--- src/rtl/rr_mux_n.sv ---
// Registered N:1 word multiplexer, round-robin or fixed-select, with valid/ready on every side.
// Latency: one clk edge from input acceptance to out_valid; full throughput of one word per cycle.
// Backpressure: out_valid && !out_ready freezes the output register and drops every in_ready.
module rr_mux_n #(
  parameter int N     = 8,
  parameter int W     = 16,
  parameter int SEL_W = 3,
  parameter int CNT_W = 16
) (
  input  logic               clk,
  input  logic               rst,
  input  logic [N*W-1:0]     in_data,
  input  logic [N-1:0]       in_valid,
  output logic [N-1:0]       in_ready,
  input  logic               mode,
  input  logic [SEL_W-1:0]   sel,
  output logic [W-1:0]       out_data,
  output logic [SEL_W-1:0]   out_sel,
  output logic               out_valid,
  input  logic               out_ready,
  output logic               sel_err,
  output logic [CNT_W-1:0]   xfer_cnt
);

  // Channel count and highest channel index at select width (+1 bit so N itself is representable).
  localparam logic [SEL_W:0]   NUM_CH  = (SEL_W+1)'(N);
  localparam logic [SEL_W-1:0] LAST_CH = SEL_W'(N - 1);

  // Architectural state
  logic [W-1:0]     out_data_q,  out_data_d;
  logic [SEL_W-1:0] out_sel_q,   out_sel_d;
  logic             out_valid_q, out_valid_d;
  logic [SEL_W-1:0] last_grant_q, last_grant_d;
  logic             sel_err_q,   sel_err_d;
  logic [CNT_W-1:0] xfer_cnt_q,  xfer_cnt_d;

  // Arbitration intermediates
  logic             load;
  logic             sel_oob;
  logic [N-1:0]     elig;
  logic             found_hi, found_lo;
  logic [SEL_W-1:0] g_hi, g_lo;
  logic [SEL_W-1:0] grant_idx;
  logic             grant_vld;

  // The output register can take a word when it is empty or its word leaves this cycle.
  assign load = !out_valid_q || out_ready;

  // A select outside 0..N-1 can only occur when N is not a power of two.
  assign sel_oob = ({1'b0, sel} >= NUM_CH);

  // Build the set of channels allowed to win this cycle for the current mode.
  always_comb begin
    elig = '0;
    for (int i = 0; i < N; i++) begin
      if (mode) begin
        elig[i] = in_valid[i] && (sel == SEL_W'(i));
      end else begin
        elig[i] = in_valid[i];
      end
    end
  end

  // Round-robin pick: lowest eligible index above last_grant, else lowest eligible overall (wrap).
  always_comb begin
    found_hi = 1'b0;
    found_lo = 1'b0;
    g_hi     = '0;
    g_lo     = '0;
    for (int i = 0; i < N; i++) begin
      if (elig[i]) begin
        if (!found_hi && (SEL_W'(i) > last_grant_q)) begin
          found_hi = 1'b1;
          g_hi     = SEL_W'(i);
        end
        if (!found_lo) begin
          found_lo = 1'b1;
          g_lo     = SEL_W'(i);
        end
      end
    end
    grant_idx = found_hi ? g_hi : g_lo;
  end

  // Reset suppresses any grant so no producer believes its word was taken.
  assign grant_vld = !rst && load && found_lo;

  // One-hot acceptance back to the winning producer.
  always_comb begin
    in_ready = '0;
    for (int i = 0; i < N; i++) begin
      in_ready[i] = grant_vld && (grant_idx == SEL_W'(i));
    end
  end

  // Next-state for the output stage, arbitration pointer, error flag and counter.
  always_comb begin
    out_data_d   = out_data_q;
    out_sel_d    = out_sel_q;
    out_valid_d  = out_valid_q;
    last_grant_d = last_grant_q;
    xfer_cnt_d   = xfer_cnt_q;
    sel_err_d    = sel_err_q | (mode & sel_oob);

    if (grant_vld) begin
      for (int i = 0; i < N; i++) begin
        if (grant_idx == SEL_W'(i)) begin
          out_data_d = in_data[i*W +: W];
        end
      end
      out_sel_d    = grant_idx;
      out_valid_d  = 1'b1;
      last_grant_d = grant_idx;
      xfer_cnt_d   = xfer_cnt_q + 1'b1;
    end else if (load) begin
      // Held word consumed (or register already empty) and nothing new to take.
      out_valid_d = 1'b0;
    end
  end

  // State registers with synchronous reset; reset drops any held word.
  always_ff @(posedge clk) begin
    if (rst) begin
      out_data_q   <= '0;
      out_sel_q    <= '0;
      out_valid_q  <= 1'b0;
      last_grant_q <= LAST_CH;
      sel_err_q    <= 1'b0;
      xfer_cnt_q   <= '0;
    end else begin
      out_data_q   <= out_data_d;
      out_sel_q    <= out_sel_d;
      out_valid_q  <= out_valid_d;
      last_grant_q <= last_grant_d;
      sel_err_q    <= sel_err_d;
      xfer_cnt_q   <= xfer_cnt_d;
    end
  end

  assign out_data  = out_data_q;
  assign out_sel   = out_sel_q;
  assign out_valid = out_valid_q;
  assign sel_err   = sel_err_q;
  assign xfer_cnt  = xfer_cnt_q;

endmodule

--- config.mk ---
export PLATFORM = ihp-sg13g2
export DESIGN_NAME = rr_mux_n
export DESIGN_NICKNAME = d
export VERILOG_FILES = /design/src/rtl/rr_mux_n.sv
export SDC_FILE = /design/constraint.sdc
export NUM_CORES = 1
export LEC_CHECK = 0
export CORE_MARGIN = 20
export CORE_UTILIZATION = 55
export DETAILED_ROUTE_END_ITERATION = 8
export DONT_BUFFER_PORTS = 1
export PLACE_DENSITY = 0.79
export SYNTH_ARGS = -nofsm -noshare
export SYNTH_HDL_FRONTEND = slang
export SYNTH_SLANG_ARGS = --single-unit
--- constraint.sdc ---
create_clock -name clk -period 2.1 [get_ports clk]
set_input_delay 0.21 -clock clk [delete_from_list [all_inputs] [get_ports clk]]
set_output_delay 0.21 -clock clk [all_outputs]
set_load 0.005 [all_outputs]
### Word-level counts from Yosys, hierarchy flattened

Cells that the tools add are included.
W data, S select, Z words.

| word-level totals | value |
|---|---|
| input bits | 143 |
| logic and storage cells | 134 |
| output and inout bits | 45 |
| flip-flop bits (word level) | 39 |

| cells by class | value |
|---|---|
| add/subtract/negate cells | 1 |
| multiplexer cells | 69 |
| reductions and logical operators | 38 |
| magnitude comparators | 7 |
| equal/unequal tests | 14 |

Operators by type and width:

| cell | number |
|---|---|
| $mux W16 | 8 |
| $mux W3 | 25 |
| $mux W1 | 36 |
| $eq A3 B3 Y1 const B | 8 |
| $logic_and A1 B1 Y1 | 24 |
| $add A16 B1 Y16 const B | 1 |
| $eq A3 B2 Y1 const B | 4 |
| $gt A3 B3 Y1 const A | 4 |
| $logic_not A1 Y1 | 8 |
| $reduce_bool A8 Y1 | 1 |
| $eq A3 B1 Y1 const B | 2 |
| $gt A2 B3 Y1 const A | 2 |
| $logic_not A3 Y1 | 2 |
| $gt A1 B3 Y1 const A | 1 |
| $reduce_and A2 Y1 | 1 |
| $reduce_bool A2 Y1 | 1 |
| $logic_or A1 B1 Y1 | 1 |

### Depth between registers and ports, before layout

Gate-level depths: netlist of the first run.

| logic depth | value |
|---|---|
| word-level depth | 38 |
| depth in mapped cells | 15 |
| depth with buffers taken out | 9 |

### Worst setup path before layout of the first run

No wires, ideal clock.

| path | value |
|---|---|
| kind | input port to flip-flop |
| start point | input sel[0] |
| end point | register out_data_q[6] (netlist: out_data[6]) |
| path buffers | 5 |
| stages on the path | 14 |
| path slack | 0.324 ns |
| setup time | 0.130 ns |
| arrival | 1.646 ns |
| data required time | 1.970 ns |
| cells stage by stage | buf_8 > nand3b_1 > a21o_1 > buf_4 > a21o_1 > a221oi_1 > a21o_2 > buf_8 > nand4_1 > buf_4 > buf_8 > or3_1 > nand3_1 > a22oi_1 |

| on the way | value |
|---|---|
| cells in the longest elaborated chain, start to end | 37 |
| elaborated cells on any way between the ends | 103 |
| classes of those cells | eq/ne: 14; mux: 64; reduce/logical: 25 |

RTL lines:

| item | RTL line | RTL |
|---|---|---|
| start, declared | 16 | `input logic [SEL_W-1:0] sel,` |
| $eq A3 B1 Y1 | 57 | `elig[i] = in_valid[i] && (sel == SEL_W'(i));` |
| $logic_and A1 B1 Y1 | 57 |  |
| $mux W1 | 56 | `if (mode) begin` |
| $mux W1 | 71 | `if (elig[i]) begin` |
| $logic_not A1 Y1 | 72 | `if (!found_hi && (SEL_W'(i) > last_grant_q)) begin` |
| $logic_and A1 B1 Y1 | 72 |  |
| $mux W1 | 72 |  |
| $mux W1 | 71 |  |
| [15 not listed] | -- |  |
| $mux W1 | 71 |  |
| $logic_not A1 Y1 | 72 |  |
| $logic_and A1 B1 Y1 | 72 |  |
| $mux W3 / $mux W1 (equally long branches) | 72 |  |
| $mux W3 / $mux W1 (equally long branches) | 71 |  |
| $mux W3 | 82 | `grant_idx = found_hi ? g_hi : g_lo;` |
| $eq A3 B1 Y1 | 107 | `if (grant_idx == SEL_W'(i)) begin` |
| $mux W16 (7 in series) | 107 |  |
| end signal, assigned | 131 | `out_data_q <= out_data_d;` |
| end, declared | 30 | `logic [W-1:0] out_data_q, out_data_d;` |

Several ways; a longest one is shown, not always the timed one.
A chain may end at the register's enable or synchronous reset.

### Worst setup path after layout of the first run

| path | value |
|---|---|
| start point | input sel[0] |
| end point | output in_ready[2] |

| on the way | value |
|---|---|
| cells in the longest elaborated chain, start to end | 31 |
| elaborated cells on any way between the ends | 88 |
| classes of those cells | eq/ne: 8; mux: 57; reduce/logical: 23 |

RTL lines:

| item | RTL line | RTL |
|---|---|---|
| $eq A3 B1 Y1 | 57 |  |
| $logic_and A1 B1 Y1 | 57 |  |
| $mux W1 | 56 |  |
| $mux W1 | 71 |  |
| $logic_not A1 Y1 | 72 |  |
| $logic_and A1 B1 Y1 | 72 |  |
| $mux W1 | 72 |  |
| $mux W1 | 71 |  |
| [15 not listed] | -- |  |
| $mux W1 | 71 |  |
| $logic_not A1 Y1 | 72 |  |
| $logic_and A1 B1 Y1 | 72 |  |
| $mux W3 / $mux W1 (equally long branches) | 72 |  |
| $mux W3 / $mux W1 (equally long branches) | 71 |  |
| $mux W3 | 82 |  |
| $eq A3 B2 Y1 | 92 | `in_ready[i] = grant_vld && (grant_idx == SEL_W'(i));` |
| $logic_and A1 B1 Y1 * | 92 |  |
| end, declared | 14 | `output logic [N-1:0] in_ready,` |

Every way passes the cells marked *; elsewhere a longest branch is shown, timed or not.

==> results.md, run 1 <==
- The first-pass detailed-route iteration total is 4.
- The total negative setup slack is 0 ns.
- The slowest stage of the critical path is the a22oi_1 cell.
- The mapped netlist covers between 7000 and 8000 sq um.
- The startpoint kind of the worst setup timing path is an input pin.
- The worst register-to-register path begins at last_grant_q[1]$_SDFFE_PP1P_.
- The combined buffer and inverter count along the critical path is 2.
- After Yosys synthesis, and, or, nand and nor cells account for approximately a third of the synthesized area.
- Routability-driven placement finished with a final weighted congestion of 0.669.
- Input and output buffers added on the ports amount to 0.
- Across the routed clock network, the largest skew measured is approximately 0.0066 ns.
- In the synthesized netlist, mux cells make up around 1.2% of the area.
- The hold path endpoint is out_valid$_SDFFE_PP0P_.
- The via count of the first global-routing pass is around 4300.
- For the worst setup path, the data required time is 1.89 ns.
- The sequential-to-total area share from yosys stat is a little over a quarter.
- The standard cell area after detailed placement is 7510 sq um.
- Setup slack on the worst reg-to-reg path comes out at 0.14 ns.
- Along the worst path, the maximum fanout reaches 10.
- The width of the chip is between 150 and 200 um.
- The final instance area is roughly 7800 sq um.
- The post-route antenna net violation count is 0.
- The total routed wirelength is ~21000 um.
- Summing the areas of all compound-gate instances in the mapped netlist gives roughly 25% of the synthesized area.
- The number of buffers added by the clock tree synthesis step is 9.
- In the final layout, the share of cells above drive strength 1 is 6.79%.
- The root buffer cell chosen for the clock tree is buf_4.
- During tapcell insertion the tool placed 0 well taps.
- For the pin with the worst max-slew slack, the measured transition is about 0.30 ns.
- Max-cap violations in this run came to 0.
- The netlist uses 37 different library cells.
- The pin count of the biggest net entering global routing is 20.
- The cell depth of the worst setup path is 9.
- After synthesis, the largest family of logic cells by area is simple AND/OR/NAND/NOR gates.
- After synthesis, the mean cell area works out to 13.0 sq um.
- The critical path's largest stage delay is 0.26 ns.
- The class of the most critical setup path is in -> out.
- The number of H-tree levels is 3.
- The layout has between 700 and 800 filler cells.
- Measured in cells, the most critical reg-to-reg path has a length of 12.
- After global routing the overflow that remains totals 0.
- The max-slew violation count is 0.
- The startpoint identified for the worst hold timing path is rst.
- On the final layout, the worst hold slack is between 0.03 and 0.04 ns.
- The final core utilization is a little over 60%.
- For this run, the number of Yosys warnings is 1.
- The number of sinks handled by clock tree synthesis is 39.
- The count of mapped cells out of synthesis is about 560.
- The worst hold-check path type is in -> reg.
- The final worst-path cycle share is between 90% and 100%.
- The number of antenna violations at the first check in global routing came to 0.
- Walking the worst path, the cells encountered are mux2_1 > a22oi_1 > nand2_1 > a221oi_1 > or2_1 > nand2_1 > buf_1 > buf_1 > nor4_1.
- The via count is about 4600.
- During I/O placement, the number of pins put on the boundary was 188.
- The kind of cell with the highest combined delay on the critical path is simple AND/OR/NAND/NOR gates.
- The TritonCTS clock tree is built.
- The chip height is 155 um.
- The count of routing violations after the opening detailed-route iteration is approximately 450.
- The worst relative slew slack is ~88%.
- The power density normalized to cell area is 392 nW/um^2.
- The parity-gate share of the synthesized area counting xor and xnor cells is 3.18%.
- At the worst endpoint, the arrival time is around 1.8 ns.
- The antenna diode instance count is 0.
- For this design the static power due to leakage is ~0.33 uW.
- In this run the deepest clock path goes through 2 buffers.
- The worst setup path is captured at a primary output.
- In the routed design, unresolved DRC markers number 0.
- The first-pass GRT wire length is approximately 31000 um.
- The endpoint of the worst-slack reg-to-reg timing path is out_data[4]$_SDFFE_PP0P_.
- The max-fanout violation count was 0.
- Dividing the detail-routed wire length by the instance count gives between 30 and 40 um.
- For this run, the top clock speed supported by timing is between 500 and 600 MHz.
- Global routing used between 10% and 20% of the available tracks across all layers.
- The final-report hold violation count is 0.
- The total length of routed Metal3 wires is a little under 10000 um.
- Setup violations remaining at the end of the flow were counted as 0.
- In the detailed route, the total length drawn on Metal4 is roughly 1700 um.
- The floorplan has 29 rows.
- The insertion delay to the later sink of the worst-skew pair is ~0.23 ns.
- Compared with the post-synthesis result, the final layout area differs by 6.21%.
- The final layout net count is around 780.
- The detailed-placement wirelength estimate is 18100 um.
- The Metal2 wire length is ~10000 um.
- The die covers about 24000 sq um.
- The placeable core area is roughly 13000 sq um.
- The average via count per standard cell is 7.32.
- The minimum clock period is around 2.0 ns.
- Along the worst hold path, the cell count comes to 1.
- VDD sags by at most approximately 0.0075 V.
- The count of state elements after synthesis is 39.
- The starting utilization of the core area is about three fifths.
- After clock tree synthesis, the clock-pin slew on the worst setup and hold paths is around 0.040 ns.
- The flow ran to the end, and the final reports show no timing, DRC or antenna violations.
cell usage after synthesis:
cell,count,share of area (%)
nand2_2,2,0.30
a21o_2,1,0.20
nor4_2,2,0.60
o21ai_1,33,4.1
xnor2_1,8,1.6
buf_1,19,1.9
and4_1,9,1.8
nor2b_1,7,0.87
dfrbpq_1,39,26
buf_2,25,3.1
nand2_1,29,2.9
nor3_2,1,0.22
nand2b_2,1,0.20
nor4_1,3,0.45
nand2b_1,11,1.4
a21oi_2,4,0.79
a21oi_1,62,7.7
tielo,1,0.099
a221oi_1,32,6.4
tiehi,1,0.099
inv_1,16,1.2
a21o_1,19,3.3
nand3b_1,10,1.7
nor3_1,5,0.62
and2_1,26,3.2
xor2_1,8,1.6
buf_8,8,2.6
nand3_1,61,7.6
or3_1,14,2.4
buf_4,8,1.6
nor2_1,35,3.5
or2_1,9,1.1
a22oi_1,19,2.8
and3_1,10,1.7
nor2_2,1,0.15
mux2_1,5,1.2
nand4_1,19,2.8
how the worst max path moves through the flow:
stage	start	endpoint	slack, ns
6_report	sel[0]	in_ready[2]	0.12
5_1_grt	sel[0]	in_ready[2]	-0.05
4_1_cts	last_grant_q[0]$_SDFFE_PP1P_	in_ready[5]	0.001
3_5_place_dp	sel[0]	out_data[4]$_SDFFE_PP0P_	-0.01
3_3_place_gp	sel[0]	out_data[4]$_SDFFE_PP0P_	0.03
2_1_floorplan	sel[0]	out_data[6]$_SDFFE_PP0P_	0.32
logic make-up (layout without fill, tap and decap cells):
family,after synthesis,in the layout
mux,5,5
buf+inv,76,108
simple gates,255,255
other cells,2,40
xor+xnor,16,16
flops,39,39
compound gates,170,170
power breakdown:
group | switching, uW | total, uW | internal [uW]
combinational | 863 | 1400 | 536
sequential | 98.9 | 1320 | 1220
clock | 169 | 328 | 158
total | 1130 | 3040 | 1910
stage by stage:
step | std cells | setup WS (ns) | power, uW
detailed placement | 615 | -0.0130 | 2650
global placement | 615 | 0.0270 | 2610
finish | 633 | 0.124 | 3040
global route | 633 | -0.0495 | 3210
CTS | 625 | 0.00145 | 2980
floorplan | 601 | 0.324 | 2350
worst register-to-register path, stage delays in order (launching register included):
cell	delay, ns
dfrbpq_1	0.21
inv_2	0.09
and2_1	0.12
a21oi_2	0.10
and3_1	0.11
o21ai_1	0.22
buf_2	0.18
buf_1	0.15
buf_1	0.15
nand3_1	0.15
nand4_1	0.09
nand3_1	0.15
a22oi_1	0.11
final cells by class:
cell class / instances / area, sq um / area share, %
clock buffers: 9 / 131 / 1.68
repair buffers: 82 / 679 / 8.75
flip-flops and latches: 39 / 1910 / 24.7
clock inverters: 1 / 5.44 / 0.0702
multi-input cells: 446 / 4650 / 59.9
tie cells: 40 / 290 / 3.74
inverters: 16 / 90.7 / 1.17
sequential cells by signal, indices dropped and copies added (netlist names):
name          cells
out_valid         1
out_data         16
out_sel           3
last_grant_q      3
xfer_cnt         16
timing repair:
action,CTS,global route
hold buffers,0,0
endpoints found under the setup margin,2,20
setup buffers,0,8
endpoints found under the hold margin,0,0
gates resized for setup,1,15
pin swaps,0,5
placed cells by master (no fill, tap or decap), types with 3 or more instances in the layout:
cell / synthesis / layout
a22oi_1: 19 / 19
and2_1: 26 / 25
nand3b_1: 10 / 10
nand2b_1: 11 / 11
nor3_1: 5 / 5
buf_8: 8 / 3
a221oi_1: 32 / 32
a21o_1: 19 / 19
or2_1: 9 / 9
a21oi_2: 4 / 5
inv_1: 16 / 15
nand2_2: 2 / 3
a21oi_1: 62 / 61
buf_1: 19 / 69
buf_4: 8 / 12
buf_2: 25 / 7
and3_1: 10 / 10
tiehi: 1 / 39
xor2_1: 8 / 8
mux2_1: 5 / 5
nand3_1: 61 / 61
nor2b_1: 7 / 6
nand2_1: 29 / 28
dfrbpq_1: 39 / 37
o21ai_1: 33 / 33
xnor2_1: 8 / 8
nor4_2: 2 / 3
nand4_1: 19 / 19
nor2_1: 35 / 35
or3_1: 14 / 14
and4_1: 9 / 9
metal layers:
| layer | vias to the layer above | track usage [%] | part of all wire [%] |
|---|---|---|---|
| Metal5 | - | 0 | 0.21 |
| Metal4 | 6 | 0.211 | 7.8 |
| Metal3 | 293 | 18.5 | 45 |
| Metal2 | 2148 | 28.9 | 47 |
| Metal1 | 2186 | - | - |
(Power assumes the default switching activity.)
==> run 2: changes to the inputs <==
--- a/config.mk
+++ b/config.mk
@@ -7,6 +7,7 @@
 export LEC_CHECK = 0
 export CORE_MARGIN = 20
 export CORE_UTILIZATION = 55
+export CTS_BUF_LIST = sg13g2_buf_8
 export DETAILED_ROUTE_END_ITERATION = 8
 export DONT_BUFFER_PORTS = 1
 export PLACE_DENSITY = 0.79
==> results.md, run 2 (synthesis results as in run 1) <==
- The placeable core area is 12600 sq um (unchanged).
- The number of ports placed on the die boundary is 188 (unchanged).
- The critical path data arrival time came to 1.79 ns (was 1.77 ns).
- The final cell count without fillers is 633 (unchanged).
- The minimum clock period is 2.00 ns (was 1.98 ns).
- The final-report hold violation count was 0 (unchanged).
- The synthesis-to-finish area growth was 6.91% (was 6.21%).
- The critical path data required time is 1.89 ns (about the same).
- The detailed-placement wirelength estimate came to 18100 um (unchanged).
- The transition at the pin with the smallest max-transition slack is 0.275 ns (was 0.305 ns).
- The count of routing violations after the opening detailed-route iteration is 505 (was 453).
- The port buffer count is 0 (unchanged).
- The class of the most critical setup path is reg -> out (was in -> out).
- The root buffer selected by CTS is buf_8 (was buf_4).
- The startpoint kind of the worst setup timing path is a flop (was input pin).
- The worst hold-check path type is in -> reg (unchanged).
- The starting utilization of the core area is 58.1% (unchanged).
- The leakage power is 0.330 uW (about the same).
- The first-pass detailed-route iteration total came to 5 (was 4).
- The total routed wirelength is 21200 um (was 21300 um).
- The number of antenna violations at the first check in global routing is 0 (unchanged).
- The post-route antenna net violation count is 0 (unchanged).
- The maximum net fanout on the critical path is 8 (was 10).
- The critical path's largest stage delay is 0.22 ns (was 0.26 ns).
- The via count of the first global-routing pass was 4307 (unchanged).
- The kind of capture point of the worst setup path is a primary output (unchanged).
- The pin count of the biggest net entering global routing is 20 (unchanged).
- The count of final setup violators is 0 (unchanged).
- The worst relative slew slack is 89.1% (was 87.8%).
- The most common library cell in the layout ignoring fill and taps is buf_1 (unchanged).
- The weighted congestion reported at the end of routability-driven placement is 0.669 (unchanged).
- The average via count per standard cell was 7.29 (was 7.32).
- The insertion delay to the later sink of the worst-skew pair is 0.17 ns (was 0.23 ns).
- The post-CTS clock slew at the launch and capture registers of the worst setup and hold paths is 0.03 ns (was 0.04 ns).
- Most used cells in the layout excluding fill and tap cells: buf_1 (69), a21oi_1 (62), nand3_1 (61) (was buf_1 (69), nand3_1 (61), a21oi_1 (61)).
- Run status: completed (unchanged).
- The worst supply voltage drop on vdd was 0.00748 V (was 0.00753 V).
- The hold buffer count at cts is 0 (unchanged).
- The average wire per standard cell is 33.6 um (about the same).
- The max-fanout violation count is 0 (unchanged).
- The length in cells of the worst reg-to-reg path is 14 (was 12).
- The total power after layout was 3210 uW (was 3040 uW).
- The final-layout worst hold slack is 0.0929 ns (was 0.0365 ns).
- The number of design rule violations left after detail routing is 0 (unchanged).
- The via count is 4615 (was 4633).
- The depth of the worst hold-timing path is 1 (unchanged).
- The fraction of layout instances using a drive strength above 1 is 6.00% (was 6.79%).
- The overall global routing resource usage was 11.6% (about the same).
- The slowest cell on the critical path was dfrbpq_1 (was a22oi_1).
- The number of rows in the core area was 29 (unchanged).
- The power density normalized to cell area was 412 nW/um^2 (was 392 nW/um^2).
- The worst-case clock buffer depth is 2 (unchanged).
- The antenna diode instance count came to 0 (unchanged).
- The number of buffers added by the clock tree synthesis step is 9 (unchanged).
- The final clock skew was 0.00341 ns (was 0.00658 ns).
- The overflow left after global routing is 0 (unchanged).
- The first-pass GRT wire length is 30600 um (about the same).
- The cell repeated most along the worst path is buf_2.
- Crit-path cells: nand3_1 > buf_1 > a221oi_1 > and2_1 > a21o_1 > o21ai_1 > and2_1 > buf_2 > buf_2 > nor3_1 > buf_2 (was mux2_1 > a22oi_1 > nand2_1 > a221oi_1 > or2_1 > nand2_1 > buf_1 > buf_1 > nor4_1).
- The max-cap check violation count came to 0 (unchanged).
- The highest attainable clock frequency is 499 MHz (was 506 MHz).
- The total negative setup slack is 0 ns (unchanged).
- The area enclosed by the die boundary is 24100 sq um (unchanged).
- The max-slew violation count was 0 (unchanged).
- The final worst-path cycle share was 95.4% (was 94.1%).
- The width of the chip came to 155 um (unchanged).
- The number of H-tree levels is 3 (unchanged).
- The final core utilization came to 62.1% (was 61.7%).
- The final layout net count is 777 (unchanged).
- The count of inserted tapcells was 0 (unchanged).
- The TritonCTS clock tree is built (unchanged).
- The chip height was 155 um (unchanged).
- The total placed cells including tap cells came to 615 (unchanged).
- The number of sinks handled by clock tree synthesis is 39 (unchanged).
[run 2: where the power goes]
part	switching [uW]	internal [uW]	total, uW
logic	860	524	1380
registers	96.8	1220	1320
clock network	196	316	512
total	1150	2060	3210
[run 2: layout make-up]
class | instances | area, sq um
Fill cell | 700 | 4770
Multi-Input combinational cell | 446 | 4640
Sequential cell | 39 | 1910
Timing Repair Buffer | 82 | 662
Tie cell | 40 | 290
Clock buffer | 9 | 212
Inverter | 16 | 88.9
Clock inverter | 1 | 5.44
[run 2: per-layer routing]
| layer | routed length [um] | global-route usage [%] |
|---|---|---|
| Metal5 | 0 | 0 |
| Metal4 | 1520 | 0.211 |
| Metal3 | 9780 | 18.5 |
| Metal2 | 9940 | 29.1 |
[run 2: worst paths after layout]
kind / start / to / slack, ns
max: last_grant_q[2]$_SDFFE_PP1P_ / in_ready[5] / 0.1
min: rst / out_valid$_SDFFE_PP0P_ / 0.09
max reg2reg: last_grant_q[2]$_SDFFE_PP1P_ / out_data[4]$_SDFFE_PP0P_ / 0.15
min reg2reg: out_valid$_SDFFE_PP0P_ / out_valid$_SDFFE_PP0P_ / 0.34
[run 2: through the flow]
stage | setup WS (ns) | instance area [sq um]
after CTS | 0.0262 | 7720
after detailed placement | -0.0130 | 7510
final | 0.0965 | 7810
after global placement | 0.0270 | 7510
after global routing | -0.00192 | 7810
after floorplan | 0.324 | 7580
[run 2: timing repair]
action | 4_1_cts | 5_1_grt
resized for setup | 0 | 8
setup endpoints to repair | 0 | 18
setup buffers | 0 | 8
[run 2: worst max-delay path: cells and delay by family, from the launching register on]
| family | cells | cell delay, ns |
|---|---|---|
| compound gates | 3 | 0.34 |
| buf+inv | 4 | 0.52 |
| simple gates | 4 | 0.53 |
| flops | 1 | 0.22 |
==> run 3: changes to the inputs <==
--- a/config.mk
+++ b/config.mk
@@ -6,11 +6,11 @@
 export NUM_CORES = 1
 export LEC_CHECK = 0
 export CORE_MARGIN = 20
-export CORE_UTILIZATION = 55
+export CORE_UTILIZATION = 50
 export CTS_BUF_LIST = sg13g2_buf_8
 export DETAILED_ROUTE_END_ITERATION = 8
 export DONT_BUFFER_PORTS = 1
-export PLACE_DENSITY = 0.79
+export PLACE_DENSITY = 0.76
 export SYNTH_ARGS = -nofsm -noshare
 export SYNTH_HDL_FRONTEND = slang
 export SYNTH_SLANG_ARGS = --single-unit
==> constraint.sdc (replaced) <==
create_clock -name clk -period 1.65 [get_ports clk]
set_input_delay 0.165 -clock clk [delete_from_list [all_inputs] [get_ports clk]]
set_output_delay 0.165 -clock clk [all_outputs]
set_load 0.005 [all_outputs]
==> results.md, run 3 (synthesis results as in run 1) <==
- The critical path data required time came to 1.68 ns (was 1.89 ns).
- The via count is 5113 (was 4615).
- The leakage power is 0.369 uW (was 0.330 uW).
- The post-route antenna net violation count is 0 (unchanged).
- The total placed cells including tap cells came to 702 (was 615).
- The count of routing violations after the opening detailed-route iteration came to 457 (was 505).
- The TritonCTS clock tree is built (unchanged).
- Run status: complete, but fails checks (was completed).
- The starting utilization of the core area was 51.7% (was 58.1%).
- The number of buffers added by the clock tree synthesis step came to 9 (unchanged).
- The highest attainable clock frequency is about 520 MHz.
- The post-CTS clock slew at the launch and capture registers of the worst setup and hold paths is 0.03 ns (about the same).
- The number of ports placed on the die boundary is 188 (unchanged).
- The worst slack after detailed placement was -0.265 ns (was -0.0130 ns).
- The minimum clock period is 1.91 ns.
- The synthesis-to-finish area growth is 24.9% (was 6.91%).
- The final-layout worst hold slack is 0.0487 ns (was 0.0929 ns).
- Setup repair after global routing could not meet its margin everywhere.
- The overflow left after global routing came to 0 (unchanged).
- The worst relative slew slack came to 89.9% (was 89.1%).
- The setup slack after layout was -0.257 ns (was 0.0965 ns).
- The number of rows in the core area was 31 (was 29).
- The count of inserted tapcells came to 0 (unchanged).
- The overall global routing resource usage is 12.0% (was 11.6%).
- The number of antenna violations at the first check in global routing was 0 (unchanged).
- The fraction of layout instances using a drive strength above 1 is 15.0% (was 6.00%).
- The width of the chip came to 161 um (was 155 um).
- The count of final setup violators was 24 (was 0).
- The transition at the pin with the smallest max-transition slack came to 0.254 ns (was 0.275 ns).
- The Metal4 layer wire length in the routed design is 2010 um (was 1520 um).
- The number of design rule violations left after detail routing is 0 (unchanged).
- The max-fanout violation count is 0 (unchanged).
- The first-pass detailed-route iteration total is 5 (unchanged).
- The total negative setup slack is -4.70 ns (was 0 ns).
- The hold buffer count at cts is 0 (unchanged).
- The chip height is 161 um (was 155 um).
- The maximum net fanout on the critical path came to 6 (was 8).
- The worst-case clock buffer depth is 2 (unchanged).
- The area enclosed by the die boundary came to 25900 sq um (was 24100 sq um).
- The critical path data arrival time is 1.94 ns (was 1.79 ns).
- The port buffer count is 0 (unchanged).
- The first-pass GRT wire length is 34800 um (was 30600 um).
- The final clock skew was 0.00493 ns (was 0.00341 ns).
- The root buffer selected by CTS is buf_8 (unchanged).
- The final layout net count was 883 (was 777).
- The weighted congestion reported at the end of routability-driven placement is 0.657 (was 0.669).
- The average via count per standard cell is 6.92 (was 7.29).
- The average wire per standard cell is 32.4 um (was 33.6 um).
- The Metal2 wire length is 11300 um (was 9940 um).
- The class of the most critical setup path is reg -> reg (was reg -> out).
- The kind of capture point of the worst setup path is a flop (was primary output).
- The power density normalized to cell area was 529 nW/um^2 (was 412 nW/um^2).
- The startpoint kind of the worst setup timing path is a flop (unchanged).
- The checks that failed: setup timing.
- The antenna diode instance count is 0 (unchanged).
- The total routed wirelength was 23900 um (was 21200 um).
- The worst hold-check path type is in -> reg (unchanged).
- The max-cap check violation count is 0 (unchanged).
- The detailed-placement wirelength estimate was 19700 um (was 18100 um).
- The number of sinks handled by clock tree synthesis was 39 (unchanged).
- The worst supply voltage drop on vdd came to 0.0142 V (was 0.00748 V).
- The total length of routed Metal3 wires was 10700 um (was 9780 um).
- The number of H-tree levels was 3 (unchanged).
- After layout, the worst path uses 116% of the clock period.
- The max-slew violation count is 0 (unchanged).
- The final cell count without fillers is 739 (was 633).
- The most common library cell in the layout ignoring fill and taps is buf_1 (unchanged).
- The pin count of the biggest net entering global routing came to 20 (unchanged).
- The placeable core area came to 14100 sq um (was 12600 sq um).
- The final-report hold violation count was 0 (unchanged).
- The insertion delay to the later sink of the worst-skew pair is 0.17 ns (about the same).
- Most used cells in the layout excluding fill and tap cells: buf_1 (118), a21oi_1 (61), nand3_1 (61) (was buf_1 (69), a21oi_1 (62), nand3_1 (61)).
- The via count of the first global-routing pass is 4723 (was 4307).
[run 3: final timing paths]
kind / from / end / slack [ns] / cells after the start
worst max register to register: last_grant_q[1]$_SDFFE_PP1P_ / out_data[4]$_SDFFE_PP0P_ / -0.26 / 13
worst min register to register: out_valid$_SDFFE_PP0P_ / out_valid$_SDFFE_PP0P_ / 0.33 / 2
worst min-delay path: rst / out_valid$_SDFFE_PP0P_ / 0.05 / 1
worst max-delay path: last_grant_q[1]$_SDFFE_PP1P_ / out_data[4]$_SDFFE_PP0P_ / -0.26 / 13
[run 3: metrics by stage]
step / util (%) / power [uW] / area [sq um]
2_1_floorplan: - / 3010 / 7600
3_3_place_gp: 59.3 / 3660 / 8370
3_5_place_dp: 59.3 / 3730 / 8370
4_1_cts: 63.3 / 4650 / 8940
5_1_grt: 64.6 / 5070 / 9120
6_report: 64.6 / 4830 / 9120
[run 3: cell type report]
class / instances / area (sq um)
Fill cell: 746 / 5000
Multi-Input combinational cell: 446 / 4710
Sequential cell: 39 / 1910
Timing Repair Buffer: 188 / 1900
Tie cell: 40 / 290
Clock buffer: 9 / 212
Inverter: 16 / 88.9
Clock inverter: 1 / 5.44
[run 3: layer usage]
layer,global-route usage (%),share of wire [%]
Metal2,29.7,47
Metal4,1.14,8.4
Metal5,0,0.021
Metal3,18.7,45
[run 3: report_power, final]
group	internal, uW	total [uW]	switching (uW)
clock	402	668	266
combinational	1180	2480	1300
sequential	1560	1680	125
total	3140	4830	1690
[run 3: critical path: stages, from the launching register on]
cell,delay [ns]
dfrbpq_2,0.19
buf_2,0.08
nand3_1,0.16
buf_2,0.14
and2_1,0.08
a221oi_1,0.17
a21o_2,0.16
buf_1,0.08
nand4_1,0.17
buf_4,0.15
buf_8,0.08
nand4_1,0.05
nand3_1,0.14
a22oi_1,0.12
[run 3: what timing repair did]
item	in CTS	in global routing
cloned	0	0
pin swaps	24	22
setup buffers	16	14
gates resized for setup	44	24
setup endpoints to repair	26	27
